<file path="config.mk">
export PLATFORM = ihp-sg13g2
export DESIGN_NAME = kyber_poly_add_stream
export DESIGN_NICKNAME = d
export VERILOG_FILES = /design/src/rtl/kyber_poly_add_stream.sv
export SDC_FILE = /design/constraint.sdc
export NUM_CORES = 1
export LEC_CHECK = 0
export BUFFER_PORTS_ARGS = -buffer_cell sg13g2_buf_2
export CAP_MARGIN = 0
export CORE_MARGIN = 20
export CORE_UTILIZATION = 40
export DETAILED_ROUTE_END_ITERATION = 8
export GPL_TIMING_DRIVEN = 1
export PLACE_DENSITY_LB_ADDON = 0.25
export SLEW_MARGIN = 20
export SYNTH_ARGS = -nofsm -noshare
export SYNTH_HDL_FRONTEND = slang
export SYNTH_SLANG_ARGS = --single-unit
</file>
<file path="constraint.sdc">
create_clock -name clk -period 5.7 [get_ports clk]
set_clock_uncertainty 0.1 [all_clocks]
set_input_delay 1.14 -clock clk [delete_from_list [all_inputs] [get_ports clk]]
set_output_delay 1.14 -clock clk [all_outputs]
set_load 0.01 [all_outputs]
</file>
<file path="src/rtl/kyber_poly_add_stream.sv">
// Streaming lane-parallel adder for Kyber encapsulation: u[k] = x[k] + e1[k], then v = y + e2 + m.
// Define KYBER_ADD_REDUCE_EN to reduce every sum into [0, Q-1]; otherwise raw unsigned sums are emitted.
module kyber_poly_add_stream #(
    parameter int K     = 3,
    parameter int N     = 256,
    parameter int LANES = 8,
    parameter int Q     = 3329,
    parameter int CW    = 12,
    parameter int EW    = 3,
`ifdef KYBER_ADD_REDUCE_EN
    localparam int OW   = CW
`else
    localparam int OW   = CW + 2
`endif
) (
    input  logic                  clk,
    input  logic                  rst_n,
    input  logic                  start,
    output logic                  busy,
    output logic                  done,
    input  logic                  in_valid,
    output logic                  in_ready,
    input  logic [LANES*CW-1:0]   a_coeffs,
    input  logic [LANES*EW-1:0]   e_coeffs,
    input  logic [LANES*CW-1:0]   m_coeffs,
    output logic                  out_valid,
    input  logic                  out_ready,
    output logic [LANES*OW-1:0]   out_coeffs,
    output logic [2:0]            out_poly,
    output logic                  out_last,
    output logic                  err
);
    localparam int BEATS = N / LANES;
    localparam int BW    = (BEATS > 1) ? $clog2(BEATS) : 1;
    localparam int SW    = CW + 4;
    localparam logic [BW-1:0]        LAST_BEAT = BW'(BEATS - 1);
    localparam logic signed [SW-1:0] QS        = SW'(Q);

    typedef enum logic [1:0] {IDLE, RUN, FLUSH} state_t;

    state_t          state, state_nxt;
    logic [BW-1:0]   beat_cnt;
    logic [2:0]      poly_cnt;
    logic            in_fire, out_fire, is_v, last_in;
    logic [LANES*OW-1:0] sum_p0;
    logic            bad_p0;

    // Legal small coefficients are -2..+2 once sign-extended.
    function automatic logic e_illegal(input logic [EW-1:0] e);
        logic signed [15:0] ev;
        ev = {{(16-EW){e[EW-1]}}, e};
        return (ev > 16'sd2) || (ev < -16'sd2);
    endfunction

`ifdef KYBER_ADD_REDUCE_EN
    function automatic logic [OW-1:0] lane_sum(input logic [CW-1:0] a, input logic [EW-1:0] e,
                                               input logic [CW-1:0] m);
        logic signed [SW-1:0] ev;
        logic signed [SW-1:0] s;
        ev = e_illegal(e) ? '0 : {{(SW-EW){e[EW-1]}}, e};
        s  = $signed(SW'(a)) + ev + $signed(SW'(m));
        if (s[SW-1]) s = s + QS;
        if (s >= QS) s = s - QS;
        if (s >= QS) s = s - QS;
        return s[OW-1:0];
    endfunction
`else
    // Negative e' is folded into the unsigned path as Q-1 / Q-2.
    function automatic logic [OW-1:0] lane_sum(input logic [CW-1:0] a, input logic [EW-1:0] e,
                                               input logic [CW-1:0] m);
        logic signed [SW-1:0] ev;
        logic [OW-1:0]        eadd;
        ev   = e_illegal(e) ? '0 : {{(SW-EW){e[EW-1]}}, e};
        eadd = OW'(ev[SW-1] ? QS + ev : ev);
        return OW'(a) + eadd + OW'(m);
    endfunction
`endif

    assign is_v     = (poly_cnt == 3'(K));
    assign last_in  = is_v && (beat_cnt == LAST_BEAT);
    assign in_ready = (state == RUN) && (!out_valid || out_ready);
    assign in_fire  = in_valid && in_ready;
    assign out_fire = out_valid && out_ready;
    assign busy     = (state != IDLE);

    // Stage p0: combinational lane sums of the presented beat
    always_comb begin
        sum_p0 = '0;
        bad_p0 = 1'b0;
        for (int i = 0; i < LANES; i++) begin
            sum_p0[i*OW +: OW] = lane_sum(a_coeffs[i*CW +: CW], e_coeffs[i*EW +: EW],
                                          is_v ? m_coeffs[i*CW +: CW] : '0);
            bad_p0 = bad_p0 | e_illegal(e_coeffs[i*EW +: EW]);
        end
    end

    always_ff @(posedge clk) begin
        if (!rst_n) state <= IDLE;
        else        state <= state_nxt;
    end

    always_comb begin
        state_nxt = state;
        case (state)
            IDLE:    if (start) state_nxt = RUN;
            RUN:     if (in_fire && last_in) state_nxt = FLUSH;
            FLUSH:   if (out_fire) state_nxt = IDLE;
            default: state_nxt = IDLE;
        endcase
    end

    // Stage p1: single-entry output register plus job counters
    always_ff @(posedge clk) begin
        if (!rst_n) begin
            beat_cnt   <= '0;
            poly_cnt   <= '0;
            err        <= 1'b0;
            done       <= 1'b0;
            out_valid  <= 1'b0;
            out_coeffs <= '0;
            out_poly   <= '0;
            out_last   <= 1'b0;
        end else begin
            done <= (state == FLUSH) && out_fire;
            if (state == IDLE && start) begin
                beat_cnt <= '0;
                poly_cnt <= '0;
                err      <= 1'b0;
            end else if (in_fire) begin
                if (bad_p0) err <= 1'b1;
                if (beat_cnt == LAST_BEAT) begin
                    beat_cnt <= '0;
                    if (!is_v) poly_cnt <= poly_cnt + 3'd1;
                end else begin
                    beat_cnt <= beat_cnt + BW'(1);
                end
            end
            if (in_fire) begin
                out_valid  <= 1'b1;
                out_coeffs <= sum_p0;
                out_poly   <= poly_cnt;
                out_last   <= last_in;
            end else if (out_fire) begin
                out_valid  <= 1'b0;
            end
        end
    end
endmodule

</file>
==> metrics.txt, run 1 <==
ratio of cells with drive above 1 in the final layout 0.118; FF+latch area 6320 um^2; WHS Path Cells 2; P_sw 0.000883 W; CTS H-Tree Depth 5; Hold-fix buffers, CTS 0; drt wl/cell 26.9 um; synthesis-to-finish area growth 11.7%; Final min period 3.61 ns; Initial DRC Count 1216; commonest non-fill, non-tap cell in the layout buf_2; Pwr per Cell Area 94.4 nW/um^2; TritonRoute pass-1 iters 4; XOR/XNOR Fraction of Synth Area 0.114; internal power 0.00279 W; Die Span X 335 um; most common flop cell mapped by yosys dfrbpq_1; Skew-Pair Late Insertion Delay 0.31 ns; FF+latch count, synth 129; synthesized area 34900 um^2; area occupied by multi-input gates 24200 um^2; DR WL Metal4 2830 um; largest net degree at the start of global routing 17; Worst Hold Launch err$_SDFFE_PP0P_; Simple-Gate Fraction of Synth Area 0.333; initial antenna violation count 0; dpl cells 3379; clock root buffer buf_16; number of global-route vias before repair 20600; status finished with violations; failing checks max-fanout violations; power share of the clock group 0.465; Die H 335 um; FF-to-FF End out_coeffs[8]$_SDFFE_PN0P_; Post-Layout Cell Count 3429; final hold vios 0; DR vias 21200; RSZ-0062 raised after global routing false; Worst Tran Pin Value 0.506 ns; CTS clock-pin slew for the worst setup and hold paths 0.02 ns; first-pass GRT wire length 138000 um; post-synth cell types 37; post-synthesis mux area share 0.0166; combinational power share 0.182; port bufs 341; ANT nets after route 0; Leakage 3080 nW; slew margin rel. 0.798; crit path capture type flop; reg2reg setup slack 2.22 ns; Sw Ratio 0.240; worst setup path class input pin to flop; Filler cells 5599; Crit Path Max Fanout 8; cts repair resizes 0; DRC 0; Final Setup Violations 0; most frequent cells in the layout buf_2 (341), nor2_1 (332), nand2_1 (311); Starting Density 0.406; setup bufs post-CTS 0; Setup TNS 0 ns; hpwl dp 75900 um; hold worst-path end err$_SDFFE_PP0P_; grt total ovfl 0; syn avg cell area 11.3 um^2; diode count 0; CTS tree built; period utilization 0.632; Vias/cell 6.19; Compound-Gate Fraction of Synth Area 0.228; register area share after synthesis 0.181; layout net count 3651; Max Fclk 277 MHz; tap cells 0; core area 85900 um^2; max-fanout violation count 1; Reg-to-Reg Start poly_cnt[1]$_SDFFE_PP0P_; final wirelength 92200 um; CTS sink count 129; worst r2r path cells 17; cell count after synthesis 3095; share of power burned in registers 0.352; Max Cap Viol 0; worst min path class flop to flop; routability congestion estimate from global placement 0.546; Syn. warnings 1; CP required 5.79 ns; main combinational cell family by area after synthesis simple AND/OR/NAND/NOR gates; VDD IR max 3.52 mV; I/O pins 342; Worst Path Arrival 3.70 ns; GRT Util Overall 0.104; clock buffer depth 3; Die ar. 112000 um^2; site row count 77; TritonCTS buffer count 49; CP startpoint kind input pin; DR WL Metal3 41800 um; Max Slew Vio Count 0; Metal2 wire length 47500 um
state kept, by name (all words and copies together), names as in the netlist:
signal and flops:
out_coeffs 112, beat_cnt 5, out_poly 3, poly_cnt 3, state 2, done 1, err 1, out_last 1
out_valid 1
synth_stat cells, drive strengths merged (24+ instances only):
cell | count | area share
nand2b | 70 | 0.018
nand3b | 29 | 0.011
a21oi | 275 | 0.072
and2 | 100 | 0.026
mux2 | 32 | 0.017
nor4 | 36 | 0.012
a221oi | 79 | 0.033
or2 | 51 | 0.013
a21o | 59 | 0.021
or3 | 24 | 0.0087
o21ai | 301 | 0.078
nor2 | 338 | 0.071
nand4 | 60 | 0.019
nor3 | 94 | 0.025
a22oi | 77 | 0.024
inv | 129 | 0.020
and3 | 31 | 0.011
nand3 | 114 | 0.030
xor2 | 61 | 0.025
dfrbpq | 129 | 0.18
nand2 | 311 | 0.065
buf | 396 | 0.11
xnor2 | 214 | 0.089
nor2b | 66 | 0.017
worst max path at each step:
stage                                  start                          end  slack, ns  cells after the start
floorplan                        e_coeffs[6]  out_coeffs[38]$_SDFFE_PN0P_       2.45                     17
global placement                 e_coeffs[4]  out_coeffs[26]$_SDFFE_PN0P_       1.81                     16
detailed placement               e_coeffs[4]  out_coeffs[26]$_SDFFE_PN0P_       1.79                     16
CTS                              e_coeffs[4]  out_coeffs[26]$_SDFFE_PN0P_       2.12                     16
global route        poly_cnt[1]$_SDFFE_PP0P_  out_coeffs[66]$_SDFFE_PN0P_       1.74                     18
finish                           e_coeffs[4]  out_coeffs[26]$_SDFFE_PN0P_       2.10                     16
per-layer routing:
metal	track usage	part of all wire	vias to the layer above
Metal4	0.00181	0.031	3
Metal5	0	0.00018	-
Metal1	-	-	11100
Metal2	0.252	0.52	9694
Metal3	0.172	0.45	455
critical path, stage by stage:
cell and delay (ns):
buf_2 0.16, nand3b_1 0.29, buf_1 0.20, buf_1 0.16, xnor2_1 0.20, xnor2_1 0.14
o21ai_1 0.07, a22oi_1 0.10, o21ai_1 0.10, nand3b_1 0.09, nand2_1 0.21, a221oi_1 0.30
or3_1 0.16, nand4_1 0.15, mux2_1 0.18, nand2_1 0.04
kinds of logic (layout without fill, tap and decap cells):
| kind of cell | after synthesis | count (layout) |
|---|---|---|
| multiplexers | 32 | 32 |
| AND/OR/NAND/NOR | 1342 | 1342 |
| XOR/XNOR | 275 | 275 |
| flip-flops | 129 | 129 |
| buffers and inverters | 525 | 731 |
| other | 1 | 129 |
| AO/OA/AOI/OAI | 791 | 791 |
layout make-up:
| class | count | share of cell area |
|---|---|---|
| inverters | 129 | 0.0181 |
| repair buffers | 552 | 0.119 |
| tie cells | 129 | 0.0240 |
| clock inverters | 1 | 0.000140 |
| multi-input cells | 2440 | 0.620 |
| clock buffers | 49 | 0.0570 |
| flip-flops and latches | 129 | 0.162 |
per-stage QoR:
step	setup slack, ns	power, W	instance area [um^2]	utilization	hold slack [ns]
4_1_cts	2.12	0.00370	39000	0.454	0.185
3_5_place_dp	1.79	0.00197	36800	0.428	0.177
6_report	2.10	0.00368	39000	0.454	0.180
2_1_floorplan	2.45	0.00179	35800	-	0.183
5_1_grt	1.74	0.00382	39000	0.454	0.199
3_3_place_gp	1.81	0.00197	36800	0.428	0.171
power groups by stage:
stage / clock, W / sequential, W / combinational [W]
floorplan: 0 / 0.00131 / 0.000485
global placement: 0 / 0.00130 / 0.000664
detailed placement: 0 / 0.00131 / 0.000664
CTS: 0.00173 / 0.00130 / 0.000667
global route: 0.00178 / 0.00130 / 0.000744
finish: 0.00171 / 0.00130 / 0.000670
(Power assumes the default switching activity.)
==> run 2: changes to the inputs <==
==> constraint.sdc (replaced) <==
create_clock -name clk -period 3.17 [get_ports clk]
set_clock_uncertainty 0.1 [all_clocks]
set_input_delay 0.634 -clock clk [delete_from_list [all_inputs] [get_ports clk]]
set_output_delay 0.634 -clock clk [all_outputs]
set_load 0.01 [all_outputs]
==> metrics.txt, run 2 (synthesis results as in run 1) <==
placed cell area 37200 um^2 (was 36800 um^2); most frequent cells in the layout buf_2 (366), nor2_1 (332), nand2_1 (311) (was buf_2 (341), nor2_1 (332), nand2_1 (311)); commonest non-fill, non-tap cell in the layout buf_2 (unchanged); number of global-route vias before repair 21000 (was 20600); worst setup slack after layout 0.357 ns (was 2.10 ns); crit path cell chain buf_2 > nand3b_1 > buf_2 > xnor2_1 > xnor2_1 > o21ai_1 > a21o_1 > nor3_1 > o21ai_1 > nand4_1 > and3_1 > mux2_1 > a21oi_1 > nand3b_1 > and3_1 (was buf_2 > nand3b_1 > buf_1 > buf_1 > xnor2_1 > xnor2_1 > o21ai_1 > a22oi_1 > o21ai_1 > nand3b_1 > nand2_1 > a221oi_1 > or3_1 > nand4_1 > mux2_1 > nand2_1); tap cells 0 (unchanged); port bufs 341 (unchanged); Max Cap Viol 0 (unchanged); Crit. Startpoint e_coeffs[15] (was e_coeffs[4]); P_sw 0.00156 W (was 0.000883 W); Max Fclk 356 MHz; slew margin rel. 0.837 (was 0.798); largest registers out_coeffs: 112 flops, beat_cnt: 5 flops (unchanged); FF+latch area 6320 um^2 (unchanged); Die Span X 335 um (unchanged); TritonRoute pass-1 iters 5 (was 4); worst min path class flop to flop (unchanged); ANT nets after route 0 (unchanged); Worst Path Arrival 2.87 ns (was 3.70 ns); GR Util Metal2 0.253 (was 0.252); Worst path max stage delay 0.31 ns (was 0.30 ns); final hold vios 0 (unchanged); status finished with violations (unchanged); worst setup path class input pin to flop (unchanged); Reg-to-Reg Start poly_cnt[1]$_SDFFE_PP0P_ (unchanged); Filler cells 5525 (was 5599); VDD IR max 3.78 mV (was 3.52 mV); Buffers & Inverters on Critical Path 2 (was 3); layout net count 3714 (was 3651); synthesis-to-finish area growth 13.3% (was 11.7%); grt Metal4 use 0.00337 (was 0.00181); pre-CTS setup slack 0.0649 ns (was 1.79 ns); first-pass GRT wire length 139000 um (was 138000 um); Vias/cell 6.13 (was 6.19); clock root buffer buf_16 (unchanged); Die H 335 um (unchanged); Sw Ratio 0.236 (was 0.240); Die ar. 112000 um^2 (unchanged); DRC 0 (unchanged); final instance area 39500 um^2 (was 39000 um^2); GR peak layer Metal2 (unchanged); routability congestion estimate from global placement 0.545 (was 0.546); CTS H-Tree Depth 5 (unchanged); GRT Util Overall 0.105 (was 0.104); final wirelength 92400 um (was 92200 um); initial antenna violation count 0 (unchanged); core area 85900 um^2 (unchanged); Leakage 3060 nW (was 3080 nW); crit path capture type flop (unchanged); power share of the clock group 0.462 (was 0.465); diode count 0 (unchanged); clock buffer depth 3 (unchanged); CTS sink count 129 (unchanged); combinational power share 0.185 (was 0.182); Metal3 usage 0.172 (about the same); max reg flops 112 (unchanged); hpwl dp 77000 um (was 75900 um); Initial DRC Count 1186 (was 1216); CTS tree built (unchanged); Setup TNS 0 ns (unchanged); Crit Path Max Fanout 8 (unchanged); Util after Layout 0.460 (was 0.454); CTS clock-pin slew for the worst setup and hold paths 0.02 ns (about the same); ratio of cells with drive above 1 in the final layout 0.124 (was 0.118); CP startpoint kind input pin (unchanged); Final Setup Violations 0 (unchanged); Pwr per Cell Area 167 nW/um^2 (was 94.4 nW/um^2); period utilization 0.887; Crit path max-delay family simple AND/OR/NAND/NOR gates (unchanged); largest net degree at the start of global routing 17 (unchanged); max-fanout violation count 1 (unchanged); RSZ-0062 raised after global routing false (unchanged); CP max-delay cell nand3b_1 (was a221oi_1); DR vias 21400 (was 21200); I/O pins 342 (unchanged); site row count 77 (unchanged); failing checks max-fanout violations (unchanged); CP required 3.23 ns (was 5.79 ns); Final min period 2.81 ns; grt total ovfl 0 (unchanged); internal power 0.00504 W (was 0.00279 W); Reg with most FFs out_coeffs (unchanged); TritonCTS buffer count 49 (unchanged); drt wl/cell 26.5 um (was 26.9 um); Worst Tran Pin Value 0.408 ns (was 0.506 ns); share of power burned in registers 0.354 (was 0.352); area occupied by multi-input gates 24200 um^2 (about the same); Max Slew Vio Count 0 (unchanged); Skew-Pair Late Insertion Delay 0.33 ns (was 0.31 ns); Worst Hold Launch out_coeffs[81]$_SDFFE_PN0P_ (was err$_SDFFE_PP0P_); Starting Density 0.406 (unchanged)
run 2: cell count changes in the layout (fill, tap and decap cells not counted):
cell    delta
buf_4      +2
buf_8      +2
nor4_2     +1
nor4_1     -1
buf_2     +25
buf_1     +34
run 2: cell type report:
type                            count  area share
Clock buffer                       49      0.0562
Clock inverter                      1    0.000138
Inverter                          129      0.0178
Multi-Input combinational cell   2440       0.612
Sequential cell                   129       0.160
Tie cell                          129      0.0237
Timing Repair Buffer              615       0.131
run 2: worst reg2reg max path, stage by stage (launching register included):
cell and delay (ns):
dfrbpq_1 0.23, inv_1 0.07, nor3_2 0.17, buf_1 0.16
buf_2 0.15, buf_1 0.19, a21oi_1 0.12, a21oi_1 0.09
xor2_1 0.11, o21ai_1 0.18, a221oi_1 0.18, o21ai_1 0.13
buf_2 0.12, a21o_1 0.11, nand4_1 0.18, a21oi_1 0.16
xor2_1 0.13, a21oi_1 0.08
run 2: per-stage QoR:
stage | instances | hold WS [ns] | total power (W)
finish | 3492 | 0.188 | 0.00660
global route | 3492 | 0.197 | 0.00688
CTS | 3485 | 0.187 | 0.00663
detailed placement | 3435 | 0.181 | 0.00355
global placement | 3435 | 0.180 | 0.00355
floorplan | 3223 | 0.183 | 0.00323
run 2: final timing paths:
path	to	slack (ns)	cells after the start
hold / removal	out_coeffs[81]$_SDFFE_PN0P_	0.19	2
hold reg to reg	out_coeffs[81]$_SDFFE_PN0P_	0.19	2
setup reg to reg	out_coeffs[54]$_SDFFE_PN0P_	0.38	17
setup / recovery	out_coeffs[80]$_SDFFE_PN0P_	0.36	15
run 2: per-layer routing:
metal / share of wire / vias up / wire, um
Metal5: 0.000076 / - / 7
Metal4: 0.035 / 3 / 3270
Metal3: 0.45 / 508 / 41700
Metal2: 0.51 / 9700 / 47400
Metal1: - / 11200 / -
run 2: repair_timing:
item	CTS	global route
hold buffers	0	0
gates resized for setup	0	1
setup buffers	0	7
setup endpoints to repair	0	13
run 2: power by group through the flow:
| stage | Clock (W) | Combinational [W] | Sequential, W |
|---|---|---|---|
| floorplan | 0 | 0.000871 | 0.00235 |
| global placement | 0 | 0.00121 | 0.00235 |
| detailed placement | 0 | 0.00121 | 0.00235 |
| CTS | 0.00309 | 0.00121 | 0.00233 |
| global route | 0.00319 | 0.00135 | 0.00234 |
| finish | 0.00305 | 0.00122 | 0.00233 |
==> run 3: changes to the inputs <==
--- a/config.mk
+++ b/config.mk
@@ -7,6 +7,7 @@
 export LEC_CHECK = 0
 export BUFFER_PORTS_ARGS = -buffer_cell sg13g2_buf_2
 export CAP_MARGIN = 0
+export CORE_ASPECT_RATIO = 0.8
 export CORE_MARGIN = 20
 export CORE_UTILIZATION = 40
 export DETAILED_ROUTE_END_ITERATION = 8
@@ -16,3 +17,4 @@
 export SYNTH_ARGS = -nofsm -noshare
 export SYNTH_HDL_FRONTEND = slang
 export SYNTH_SLANG_ARGS = --single-unit
+export TNS_END_PERCENT = 1
==> metrics.txt, run 3 (synthesis results as in run 1) <==
core area 86000 um^2 (was 85900 um^2); site row count 69 (was 77); placed cell area 37300 um^2 (was 37200 um^2); period utilization 0.905 (was 0.887); Crit path max-delay family simple AND/OR/NAND/NOR gates (unchanged); max-fanout violation count 1 (unchanged); slew margin rel. 0.859 (was 0.837); internal power 0.00503 W (was 0.00504 W); Die H 304 um (was 335 um); hpwl dp 76000 um (was 77000 um); crit path cell chain nand3b_1 > buf_8 > buf_2 > buf_1 > nor2_2 > nand4_1 > and4_1 > a21o_1 > o21ai_1 > nand4_1 > and3_1 > mux2_1 > a21oi_1 > nand3b_1 > and3_1 (was buf_2 > nand3b_1 > buf_2 > xnor2_1 > xnor2_1 > o21ai_1 > a21o_1 > nor3_1 > o21ai_1 > nand4_1 > and3_1 > mux2_1 > a21oi_1 > nand3b_1 > and3_1); DRC 0 (unchanged); ratio of cells with drive above 1 in the final layout 0.126 (was 0.124); GRT Util Overall 0.102 (was 0.105); final hold vios 0 (unchanged); Setup TNS 0 ns (unchanged); Starting Density 0.406 (about the same); synthesis-to-finish area growth 13.5% (was 13.3%); grt total ovfl 0 (unchanged); Max Cap Viol 0 (unchanged); I/O pins 342 (unchanged); RSZ-0062 raised after global routing false (unchanged); clock buffer depth 3 (unchanged); largest net degree at the start of global routing 17 (unchanged); status finished with violations (unchanged); failing checks max-fanout violations (unchanged); TritonCTS buffer count 49 (unchanged); Initial DRC Count 1127 (was 1186); CTS tree built (unchanged); CP startpoint kind flop (was input pin); drt wl/cell 26.1 um (was 26.5 um); ANT nets after route 0 (unchanged); Worst Path Arrival 2.93 ns (was 2.87 ns); port bufs 341 (unchanged); tap cells 0 (unchanged); Crit Path Max Fanout 8 (unchanged); DR vias 21700 (was 21400); most frequent cells in the layout buf_2 (370), nor2_1 (332), nand2_1 (311) (was buf_2 (366), nor2_1 (332), nand2_1 (311)); clock root buffer buf_16 (unchanged); CP required 3.24 ns (was 3.23 ns); P_sw 0.00156 W (about the same); Filler cells 5581 (was 5525); crit path capture type flop (unchanged); Sw Ratio 0.237 (was 0.236); reg2reg setup slack 0.30 ns (was 0.38 ns); Max Fclk 349 MHz (was 356 MHz); combinational power share 0.184 (was 0.185); Final Setup Violations 0 (unchanged); routability congestion estimate from global placement 0.511 (was 0.545); CTS H-Tree Depth 5 (unchanged); Worst path max stage delay 0.31 ns (about the same); Leakage 3050 nW (was 3060 nW); CP max-delay cell nand3b_1 (unchanged); worst setup path class flop to flop (was input pin to flop); Max Slew Vio Count 0 (unchanged); Reg-to-Reg Start poly_cnt[1]$_SDFFE_PP0P_ (unchanged); Skew-Pair Late Insertion Delay 0.30 ns (was 0.33 ns); max reg flops 112 (unchanged); hold worst-path end out_coeffs[67]$_SDFFE_PN0P_ (was out_coeffs[81]$_SDFFE_PN0P_); Hold-fix buffers, CTS 0 (unchanged); number of global-route vias before repair 21200 (was 21000); Die Span X 370 um (was 335 um); worst min path class flop to flop (unchanged); Worst Tran Pin Value 0.353 ns (was 0.408 ns); Pwr per Cell Area 167 nW/um^2 (about the same); initial antenna violation count 0 (unchanged); layout net count 3716 (was 3714); commonest non-fill, non-tap cell in the layout buf_2 (unchanged); WHS Path Cells 2 (unchanged); CTS sink count 129 (unchanged); Reg with most FFs out_coeffs (unchanged); Die ar. 113000 um^2 (was 112000 um^2); final wirelength 91000 um (was 92400 um); power share of the clock group 0.463 (was 0.462); FF-to-FF End out_coeffs[80]$_SDFFE_PN0P_ (was out_coeffs[54]$_SDFFE_PN0P_); VDD IR max 5.87 mV (was 3.78 mV); TritonRoute pass-1 iters 5 (unchanged); diode count 0 (unchanged); final instance area 39600 um^2 (was 39500 um^2); first-pass GRT wire length 138000 um (was 139000 um); Vias/cell 6.20 (was 6.13); CTS clock-pin slew for the worst setup and hold paths 0.02 ns (about the same); Final min period 2.87 ns (was 2.81 ns); Util after Layout 0.460 (about the same); share of power burned in registers 0.353 (was 0.354); Worst Hold Launch out_coeffs[67]$_SDFFE_PN0P_ (was out_coeffs[81]$_SDFFE_PN0P_); Buffers & Inverters on Critical Path 3 (was 2); largest registers out_coeffs: 112 flops, beat_cnt: 5 flops (unchanged); worst r2r path cells 15 (was 17)
[run 3: routing by layer]
layer | track usage | routed length [um] | up-vias
Metal5 | 0 | 59 | -
Metal4 | 0.0000747 | 3720 | 7
Metal3 | 0.157 | 37900 | 552
Metal2 | 0.261 | 49400 | 9896
Metal1 | - | - | 11200
[run 3: cell type report]
class                   instances  area (um^2)  share of cell area
tie cells                     129          936              0.0236
clock buffers                  49         2220              0.0561
multi-input cells            2440        24200               0.610
clock inverters                 1         5.44            0.000137
repair buffers                617         5240               0.132
inverters                     129          704              0.0178
flip-flops and latches        129         6320               0.160
[run 3: worst max-delay path by stage]
stage                                        start                           end  depth (start not counted)
after global placement                e_coeffs[23]  out_coeffs[106]$_SDFFE_PN0P_                         16
after CTS                 poly_cnt[1]$_SDFFE_PP0P_   out_coeffs[26]$_SDFFE_PN0P_                         16
after global routing      poly_cnt[1]$_SDFFE_PP0P_  out_coeffs[110]$_SDFFE_PN0P_                         15
after detailed placement               e_coeffs[6]   out_coeffs[38]$_SDFFE_PN0P_                         16
after floorplan                        e_coeffs[6]   out_coeffs[38]$_SDFFE_PN0P_                         17
final                     poly_cnt[1]$_SDFFE_PP0P_   out_coeffs[80]$_SDFFE_PN0P_                         15
[run 3: stage by stage]
step / std cells / power (W) / worst slack [ns] / hold WS [ns]
6_report: 3494 / 0.00660 / 0.303 / 0.184
5_1_grt: 3494 / 0.00686 / 0.0112 / 0.167
4_1_cts: 3491 / 0.00663 / 0.217 / 0.187
3_5_place_dp: 3441 / 0.00355 / 0.0709 / 0.181
3_3_place_gp: 3441 / 0.00355 / 0.0855 / 0.179
2_1_floorplan: 3223 / 0.00323 / 0.427 / 0.183
[run 3: repair_timing]
| item | 4_1_cts | 5_1_grt |
|---|---|---|
| setup buffers | 0 | 3 |
| endpoints found under the setup margin | 0 | 9 |
| resized for setup | 0 | 0 |
[run 3: power groups by stage]
stage	combinational (W)	clock [W]	sequential, W
floorplan	0.000871	0	0.00235
global placement	0.00120	0	0.00235
detailed placement	0.00120	0	0.00235
CTS	0.00121	0.00309	0.00233
global route	0.00135	0.00318	0.00234
finish	0.00121	0.00306	0.00233
[run 3: tightest hold or removal path: stages (launching register included)]
cell and delay (ns):
dfrbpq_1 0.17, nand3_1 0.04, o21ai_1 0.04
